$ cat src/rtl/vram_arbiter_pkg.sv
// Shared definitions for the bitmap VRAM arbiter: default geometry and host FSM encoding.
package vram_arbiter_pkg;

  localparam int unsigned ADDR_W_DEF       = 11;
  localparam int unsigned DATA_W_DEF       = 8;
  localparam int unsigned STARVE_LIMIT_DEF = 1024;

  // Display raster is 128x128; coordinates are 7 bits.
  localparam int unsigned DISP_W  = 128;
  localparam int unsigned COORD_W = 7;

  typedef enum logic [1:0] {
    H_IDLE    = 2'd0,
    H_RD_WAIT = 2'd1,
    H_RD_CAP  = 2'd2
  } host_state_e;

endpackage

$ cat src/rtl/vram_disp_fetch.sv
// Display side of the arbiter: pixel-to-word address and the two-stage
// bit-select/valid pipeline that lines up with the one-cycle RAM read.
module vram_disp_fetch
  import vram_arbiter_pkg::*;
#(
  parameter int unsigned ADDR_W = ADDR_W_DEF,
  parameter int unsigned DATA_W = DATA_W_DEF
) (
  input  logic               clk,
  input  logic               rst_n,
  input  logic               disp_req,
  input  logic [COORD_W-1:0] disp_x,
  input  logic [COORD_W-1:0] disp_y,
  input  logic [DATA_W-1:0]  ram_rdata,
  output logic [ADDR_W-1:0]  disp_addr_c,
  output logic               disp_pix,
  output logic               disp_pix_valid
);

  localparam int unsigned BIT_W         = $clog2(DATA_W);
  localparam int unsigned WORDS_PER_ROW = DISP_W / DATA_W;

  logic [BIT_W-1:0] bit_s1;
  logic [BIT_W-1:0] bit_s2;
  logic             vld_s1;
  logic             vld_s2;

  // Row-major word address; the low column bits select the pixel inside the word.
  assign disp_addr_c = ADDR_W'(disp_y) * ADDR_W'(WORDS_PER_ROW)
                     + ADDR_W'(disp_x[COORD_W-1:BIT_W]);

  // Stage 1/2 carry the bit index (stored inverted so MSB is leftmost pixel) and valid.
  always_ff @(posedge clk or negedge rst_n) begin
    if (!rst_n) begin
      bit_s1         <= '0;
      bit_s2         <= '0;
      vld_s1         <= 1'b0;
      vld_s2         <= 1'b0;
      disp_pix       <= 1'b0;
      disp_pix_valid <= 1'b0;
    end else begin
      bit_s1         <= disp_req ? ~disp_x[BIT_W-1:0] : '0;
      vld_s1         <= disp_req;
      bit_s2         <= bit_s1;
      vld_s2         <= vld_s1;
      disp_pix       <= vld_s2 & ram_rdata[bit_s2];
      disp_pix_valid <= vld_s2;
    end
  end

endmodule

$ cat src/rtl/vram_arbiter.sv
// Single-port bitmap VRAM arbiter: display fetch always wins the port,
// the host gets idle cycles through a small read/write FSM with a starvation flag.
module vram_arbiter
  import vram_arbiter_pkg::*;
#(
  parameter int unsigned ADDR_W       = ADDR_W_DEF,
  parameter int unsigned DATA_W       = DATA_W_DEF,
  parameter int unsigned STARVE_LIMIT = STARVE_LIMIT_DEF
) (
  input  logic               clk,
  input  logic               rst_n,
  input  logic               disp_req,
  input  logic [COORD_W-1:0] disp_x,
  input  logic [COORD_W-1:0] disp_y,
  output logic               disp_pix,
  output logic               disp_pix_valid,
  input  logic               host_req,
  input  logic               host_we,
  input  logic [ADDR_W-1:0]  host_addr,
  input  logic [DATA_W-1:0]  host_wdata,
  output logic               host_ack,
  output logic [DATA_W-1:0]  host_rdata,
  output logic               host_starve,
  output logic [ADDR_W-1:0]  ram_addr,
  output logic               ram_we,
  output logic [DATA_W-1:0]  ram_wdata,
  input  logic [DATA_W-1:0]  ram_rdata
);

  localparam int unsigned    CNT_W   = $clog2(STARVE_LIMIT + 1);
  localparam logic [CNT_W-1:0] CNT_MAX = CNT_W'(STARVE_LIMIT);

  host_state_e       state_q;
  host_state_e       state_d;
  logic              wr_pend_q;
  logic              wr_pend_d;
  logic [CNT_W-1:0]  cnt_q;
  logic [CNT_W-1:0]  cnt_d;
  logic [ADDR_W-1:0] ram_addr_d;
  logic              ram_we_d;
  logic [DATA_W-1:0] ram_wdata_d;
  logic              host_ack_d;
  logic [DATA_W-1:0] host_rdata_d;
  logic              host_starve_d;
  logic              host_busy_c;
  logic              grant_c;
  logic [ADDR_W-1:0] disp_addr_c;

  vram_disp_fetch #(
    .ADDR_W (ADDR_W),
    .DATA_W (DATA_W)
  ) u_disp_fetch (
    .clk            (clk),
    .rst_n          (rst_n),
    .disp_req       (disp_req),
    .disp_x         (disp_x),
    .disp_y         (disp_y),
    .ram_rdata      (ram_rdata),
    .disp_addr_c    (disp_addr_c),
    .disp_pix       (disp_pix),
    .disp_pix_valid (disp_pix_valid)
  );

  // Next state, RAM port mux, host handshake and wait counter.
  always_comb begin
    state_d       = state_q;
    wr_pend_d     = 1'b0;
    cnt_d         = cnt_q;
    ram_addr_d    = ram_addr;
    ram_we_d      = 1'b0;
    ram_wdata_d   = ram_wdata;
    host_ack_d    = 1'b0;
    host_rdata_d  = host_rdata;
    host_starve_d = 1'b0;

    // A host access is in flight from grant until its ack cycle has passed;
    // blocking through the ack cycle gives the host time to drop host_req.
    host_busy_c = wr_pend_q || host_ack || (state_q != H_IDLE);
    grant_c     = host_req && !disp_req && !host_busy_c;

    if (disp_req) begin
      ram_addr_d = disp_addr_c;
    end else if (grant_c) begin
      ram_addr_d = host_addr;
      if (host_we) begin
        ram_we_d    = 1'b1;
        ram_wdata_d = host_wdata;
        wr_pend_d   = 1'b1;
      end else begin
        state_d = H_RD_WAIT;
      end
    end

    // Read data for the grant is on ram_rdata during H_RD_CAP, regardless of
    // which requester owns the port in that cycle.
    case (state_q)
      H_RD_WAIT: state_d = H_RD_CAP;
      H_RD_CAP: begin
        host_rdata_d = ram_rdata;
        host_ack_d   = 1'b1;
        state_d      = H_IDLE;
      end
      default: ;
    endcase

    if (wr_pend_q) begin
      host_ack_d = 1'b1;
    end

    // Counts only cycles where the host is actually waiting for the port.
    if (grant_c) begin
      cnt_d = '0;
    end else if (host_req && !host_busy_c && (cnt_q != CNT_MAX)) begin
      cnt_d = cnt_q + CNT_W'(1);
    end
    host_starve_d = (cnt_d == CNT_MAX);
  end

  // State and registered outputs.
  always_ff @(posedge clk or negedge rst_n) begin
    if (!rst_n) begin
      state_q     <= H_IDLE;
      wr_pend_q   <= 1'b0;
      cnt_q       <= '0;
      ram_addr    <= '0;
      ram_we      <= 1'b0;
      ram_wdata   <= '0;
      host_ack    <= 1'b0;
      host_rdata  <= '0;
      host_starve <= 1'b0;
    end else begin
      state_q     <= state_d;
      wr_pend_q   <= wr_pend_d;
      cnt_q       <= cnt_d;
      ram_addr    <= ram_addr_d;
      ram_we      <= ram_we_d;
      ram_wdata   <= ram_wdata_d;
      host_ack    <= host_ack_d;
      host_rdata  <= host_rdata_d;
      host_starve <= host_starve_d;
    end
  end

endmodule

$ cat config.mk
export PLATFORM = ihp-sg13g2
export DESIGN_NAME = vram_arbiter
export DESIGN_NICKNAME = d
export VERILOG_FILES = /design/src/rtl/vram_arbiter_pkg.sv /design/src/rtl/vram_disp_fetch.sv /design/src/rtl/vram_arbiter.sv
export SDC_FILE = /design/constraint.sdc
export NUM_CORES = 1
export LEC_CHECK = 0
export BUFFER_PORTS_ARGS = -buffer_cell sg13g2_buf_2
export CORE_UTILIZATION = 30
export DETAILED_ROUTE_END_ITERATION = 12
export HOLD_SLACK_MARGIN = 0.06
export PLACE_DENSITY = 0.59
export SLEW_MARGIN = 20
export SYNTH_ARGS = -nofsm -noshare
export SYNTH_HDL_FRONTEND = slang
export SYNTH_SLANG_ARGS = --single-unit
$ cat constraint.sdc
create_clock -name clk -period 1.11 [get_ports clk]
set_input_delay 0.1665 -clock clk [delete_from_list [all_inputs] [get_ports clk]]
set_output_delay 0.1665 -clock clk [all_outputs]
set_load 0.005 [all_outputs]
==> results of run 1 <==
power breakdown:
group | switching, mW | internal (mW)
Combinational | 0.419 | 0.568
Sequential | 0.133 | 3.07
Clock | 0.426 | 0.348
logic make-up after synthesis:
kind of cell / count (synthesis)
multiplexers: 46
AO/OA/AOI/OAI: 24
buffers and inverters: 16
flip-flops: 53
AND/OR/NAND/NOR: 61
worst max-delay path, cell delays in order, from the launching register on:
cell and delay [ns]:
dfrbpq_1 0.18, nand2b_1 0.10, nor4_2 0.15, buf_2 0.14, buf_2 0.09, nand4_1 0.10
nor2b_1 0.09, o21ai_1 0.09
cell type report:
| type | count | share of cell area |
|---|---|---|
| clock buffers | 13 | 0.0282 |
| multi-input cells | 131 | 0.298 |
| clock inverters | 3 | 0.00288 |
| inverters | 6 | 0.00576 |
| flip-flops and latches | 53 | 0.459 |
| repair buffers | 125 | 0.206 |
state kept, by name, indices dropped and copies added (netlist names):
signal	count
host_rdata	8
u_disp_fetch.disp_pix	1
ram_wdata	8
u_disp_fetch.bit_s1	3
u_disp_fetch.vld_s2	1
cnt_q	11
ram_addr	11
state_q	2
u_disp_fetch.disp_pix_valid	1
u_disp_fetch.bit_s2	3
host_starve	1
u_disp_fetch.vld_s1	1
host_ack	1
wr_pend_q	1
layout by cell type, fill, tap and decap left out, types with 7 or more instances in the layout:
master / instances
buf_4: 11
nor3_1: 7
dfrbpq_1: 49
buf_2: 84
nand2_1: 17
o21ai_1: 14
mux2_1: 43
inv_1: 9
nor2_1: 10
buf_1: 36
layer usage:
metal / routed length (µm) / share of wire / vias to the layer above
Metal1: - / - / 1007
Metal2: 4670 / 0.55 / 775
Metal3: 3710 / 0.44 / 22
Metal4: 94 / 0.011 / 0
Metal5: 0 / 0 / -
stage by stage:
step | hold WS (ns) | power (mW) | std cells
2_1_floorplan | 0.184 | 3.75 | 200
3_3_place_gp | 0.185 | 4.21 | 309
3_5_place_dp | 0.184 | 4.23 | 309
4_1_cts | 0.0987 | 5.01 | 330
5_1_grt | 0.0831 | 5.22 | 331
6_report | 0.111 | 4.97 | 331
timing repair:
action,CTS,global route
gates resized for setup,1,5
hold endpoints to repair,3,0
setup buffers,2,1
pin swaps,1,6
hold buffers,3,0
endpoints found under the setup margin,3,16
how the worst max path moves through the flow:
stage	from	end	slack, ns	depth (start not counted)
floorplan	cnt_q[2]	host_starve	0.002	5
global placement	host_req	host_starve	-0.02	7
detailed placement	host_req	host_starve	-0.06	7
CTS	state_q[0]	host_starve	-0.002	6
global route	state_q[0]	ram_wdata[4]	-0.04	6
finish	state_q[0]	cnt_q[10]	0.04	7
==> metrics.csv, run 1 <==
metric,value,unit
cts_tree,built,
fin_skew,0.00870,ns
fp.dieW,156,µm
synth_comb_area_leader,multiplexers,
hold_viol,0,
diodes,0,
use_metal3,0.0774,
yosys.area_share.xor_xnor,0,
synth-simple-area-share,0.129,
max-vdd-ir-drop,9.37,mV
fin_ws,0.0413,ns
synthMuxAreaShare,0.200,
drive_above_1_share,0.335,
rsz0062_at_grt,yes,
synth.net_count,246,
multiInputGateArea,1690,µm²
min_path_cells,2,
final_nets,372,
clockBufferDepth,2,
clock_latency,0.24,ns
num_vias,1804,
end_kind,register,
clock_sinks,53,
htreeDepth,3,
critPathLaunchType,register,
ys.flop_type,dfrbpq_1,
netlist_instances,200,
rr_endpoint,cnt_q[10],
grt_antenna_before_repair,0,
hp-class,in -> reg,
antenna_left,0,
timing.max_cap.violations,0,
arrival,1.18,ns
grt_busiest_layer,Metal2,
io_buffers,77,
grt_first_pass_wirelength,13.1,mm
place_congestion,0.480,
power_density,876,nW/µm²
postLayoutCellArea,5670,µm²
tap-cell-count,0,
fill_cells,877,
io_pins,78,
grt_max_degree,9,
drtPass1Iterations,4,
tns,0,ns
avgSynthCellArea,21.9,µm²
slew_headroom,0.902,
cts-buffers-inserted,9,
grt_util_metal4,0,
wl_per_cell,25.6,µm
yosys-top-cells-count,"dfrbpq_1 (53), mux2_1 (43), nand2_1 (18), o21ai_1 (14), nor2_1 (10)",
routed_wl,8.48,mm
hp-start,disp_y[4],
setup_violations,0,
path_clk_slew,0.06,ns
place_hpwl,6.78,mm
path_class,reg -> reg,
synthesis.area,4380,µm²
p_leak,559,nW
drtIter0Drc,39,
die_h,156,µm
period_share,0.963,
ys_seq_elements,53,
ys_top_cells_by_area,"dfrbpq_1 (59%), mux2_1 (18%), nand2_1 (3.0%), o21ai_1 (2.9%), mux4_1 (1.7%)",
drv_fanout,0,
area.growth.synth_to_final,29.4,%
reg2reg_slack,0.04,ns
yosys.area.top_type_share,0.592,
worstPathRequired,1.23,ns
worstRegToRegCells,7,
coreArea,14100,µm²
yosys.cell_types.count,29,
viasPerCell,5.45,
min_to,ram_addr[8],
use_metal2,0.120,
synth_compound_area_frac,0.0538,
yosysWarnings,1,
cts_root_buf,buf_4,
grt_overflow,0,
dieArea,24300,µm²
worstMarginPinSlew,0.247,ns
yosysMostFrequentCell,dfrbpq_1,
grt_util_all_layers,0.0482,
crit-reg2reg-launch,state_q[0],
initial_core_util,0.310,
fin_util,0.402,
row_count,31,
crit_fanout,3,
drc,0,
timing.fmax,0.936,GHz
grt_pass1_vias,1910,
regArea,2600,µm²
place_area,5380,µm²
slew_viol_final,0,
fin_crit,1.07,ns
ys_seq_area_frac,0.592,
status,"finished, final reports clean",
yosysTopAreaCell,dfrbpq_1,
place_worst_setup_slack,-0.0562,ns
(Power assumes the default switching activity.)
==> run 2: changes to the inputs <==
--- a/config.mk
+++ b/config.mk
@@ -5,11 +5,13 @@
 export SDC_FILE = /design/constraint.sdc
 export NUM_CORES = 1
 export LEC_CHECK = 0
+export ABC_CLOCK_PERIOD_IN_PS = 1300
 export BUFFER_PORTS_ARGS = -buffer_cell sg13g2_buf_2
 export CORE_UTILIZATION = 30
 export DETAILED_ROUTE_END_ITERATION = 12
 export HOLD_SLACK_MARGIN = 0.06
-export PLACE_DENSITY = 0.59
+export PLACE_DENSITY = 0.57
+export SETUP_SLACK_MARGIN = 0.3
 export SLEW_MARGIN = 20
 export SYNTH_ARGS = -nofsm -noshare
 export SYNTH_HDL_FRONTEND = slang
==> constraint.sdc (replaced) <==
create_clock -name clk -period 1.3 [get_ports clk]
set_input_delay 0.195 -clock clk [delete_from_list [all_inputs] [get_ports clk]]
set_output_delay 0.195 -clock clk [all_outputs]
set_load 0.005 [all_outputs]
==> run 2 against run 1 <==
  * Critical path depth down 2
  * Global-route usage about the same
  * Final area up 3.3%
  * Largest power group unchanged
  * Clock power down 14%
==> metrics.csv, run 2 (synthesized netlist as in run 1, its figures left out) <==
metric,value,unit,change
fin_skew,0.00614,ns,-0.00256 ns
initial_core_util,0.310,,unchanged
io_buffers,77,,unchanged
num_vias,1924,,+6.7%
grt_first_pass_wirelength,13.3,mm,+1.4%
diodes,0,,unchanged
grt_util_all_layers,0.0483,,+0.0000824
slew_viol_final,0,,unchanged
numPlacedInstances,291,,-5.8%
clock_sinks,53,,unchanged
seqPwrFrac,0.643,,-0.003
path_clk_slew,0.06,ns,about the same
max-vdd-ir-drop,8.38,mV,-11%
cts_tree,built,,
final_common_cell,buf_2,,
regArea,2610,µm²,about the same
cts_root_buf,buf_4,,
grt_antenna_before_repair,0,,unchanged
die_h,156,µm,unchanged
clockBufferDepth,2,,unchanged
switching_power,0.873,mW,-11%
arrival,1.25,ns,+0.07 ns
place_hpwl,6.20,mm,-8.6%
period_share,0.876,,-0.0869
routed_wl,8.66,mm,+2.1%
swShare,0.202,,+0.00501
timing.max_cap.violations,0,,unchanged
power_density,737,nW/µm²,-16%
end_kind,register,,
area.growth.synth_to_final,33.7,%,
min_to,wr_pend_q,,
row_count,31,,unchanged
worstPathRequired,1.41,ns,+0.18 ns
critPathLaunchType,register,,
p_leak,551,nW,-1.4%
io_pins,78,,unchanged
grt_pass1_vias,2063,,+8.0%
setup_violations,0,,unchanged
holdWs,0.139,ns,+0.0278 ns
drc,0,,unchanged
pwr-share-clk,0.153,,-0.003
htreeDepth,3,,unchanged
drtPass1Iterations,4,,unchanged
place_congestion,0.474,,-1.4%
fin_ws,0.161,ns,+0.120 ns
reg_top3,"cnt_q: 11 flops, ram_addr: 11 flops",,
multiInputGateArea,1730,µm²,+2.4%
slew_headroom,0.889,,-0.0122
grt_overflow,0,,unchanged
reg2reg_slack,0.16,ns,+0.12 ns
final_nets,379,,+1.9%
place_worst_setup_slack,0.116,ns,+0.173 ns
fp.dieW,156,µm,unchanged
layout_common_cells,"buf_2 (83), dfrbpq_1 (48), mux2_1 (43)",,
min_path_cells,3,,+1
tns,0,ns,unchanged
fin_crit,1.14,ns,+0.0699 ns
rsz0062_at_grt,yes,,
hp-start,host_we,,
crit_fanout,7,,+4
crit-reg2reg-launch,cnt_q[4],,
rr_endpoint,host_starve,,
viasPerCell,5.69,,+4.4%
dieArea,24300,µm²,unchanged
hold_viol,0,,unchanged
drtIter0Drc,94,,+140%
pwr-share-comb,0.204,,+0.005
wl_per_cell,25.6,µm,about the same
tap-cell-count,0,,unchanged
worstRegToRegCells,5,,-2
status,"finished, final reports clean",,
stdcell_count,338,,+2.1%
path_class,reg -> reg,,
drv_fanout,0,,unchanged
cts-buffers-inserted,9,,unchanged
coreArea,14100,µm²,unchanged
timing.fmax,0.878,GHz,-6.1%
fill_cells,862,,-1.7%
p_int,3.45,mW,-14%
antenna_left,0,,unchanged
grt_max_degree,9,,unchanged
worstMarginPinSlew,0.277,ns,+0.0305 ns
clock_latency,0.24,ns,about the same
hp-class,in -> reg,,
drive_above_1_share,0.358,,+0.0226
run 2: per-layer routing:
layer	global-route usage	routed length [µm]
Metal5	0	0
Metal2	0.122	4760
Metal4	0	143
Metal3	0.0760	3760
run 2: through the flow:
step	cell area [µm²]	util	power (mW)
after floorplan	4400	-	3.21
after CTS	5760	0.408	4.31
after detailed placement	5210	0.369	3.54
final	5860	0.415	4.32
after global routing	5860	0.415	4.54
after global placement	5210	0.369	3.53
run 2: timing repair:
item,4_1_cts,5_1_grt
endpoints found under the setup margin,30,32
hold buffers,3,0
resized for setup,20,7
endpoints found under the hold margin,3,0
setup buffers,22,6
pin swaps,8,7
run 2: power by group through the flow:
stage               Combinational (mW)  Sequential [mW]  Clock [mW]
floorplan                        0.408             2.80           0
global placement                 0.702             2.83           0
detailed placement               0.712             2.83           0
CTS                              0.855             2.78       0.684
global route                     0.976             2.81       0.751
finish                           0.881             2.78       0.662
run 2: worst max-delay path by stage:
| stage | from | cells past startpoint | slack (ns) | end |
|---|---|---|---|---|
| finish | cnt_q[4] | 5 | 0.16 | host_starve |
| global route | cnt_q[4] | 5 | 0.1 | host_starve |
| CTS | state_q[0] | 6 | 0.18 | host_starve |
| detailed placement | host_req | 7 | 0.12 | host_starve |
| global placement | host_req | 7 | 0.14 | host_starve |
| floorplan | cnt_q[2] | 5 | 0.21 | host_starve |
run 2: layout make-up:
type,count,share of cell area
clock buffers,13,0.0272
clock inverters,3,0.00279
inverters,6,0.00557
multi-input cells,131,0.296
flip-flops and latches,53,0.445
repair buffers,132,0.224
run 2: critical path, stage by stage, from the launching register on:
cell and delay [ns]:
dfrbpq_1 0.28, nand2_1 0.15, nor2_2 0.15, and4_1 0.18, a221oi_1 0.10, nor4_2 0.14
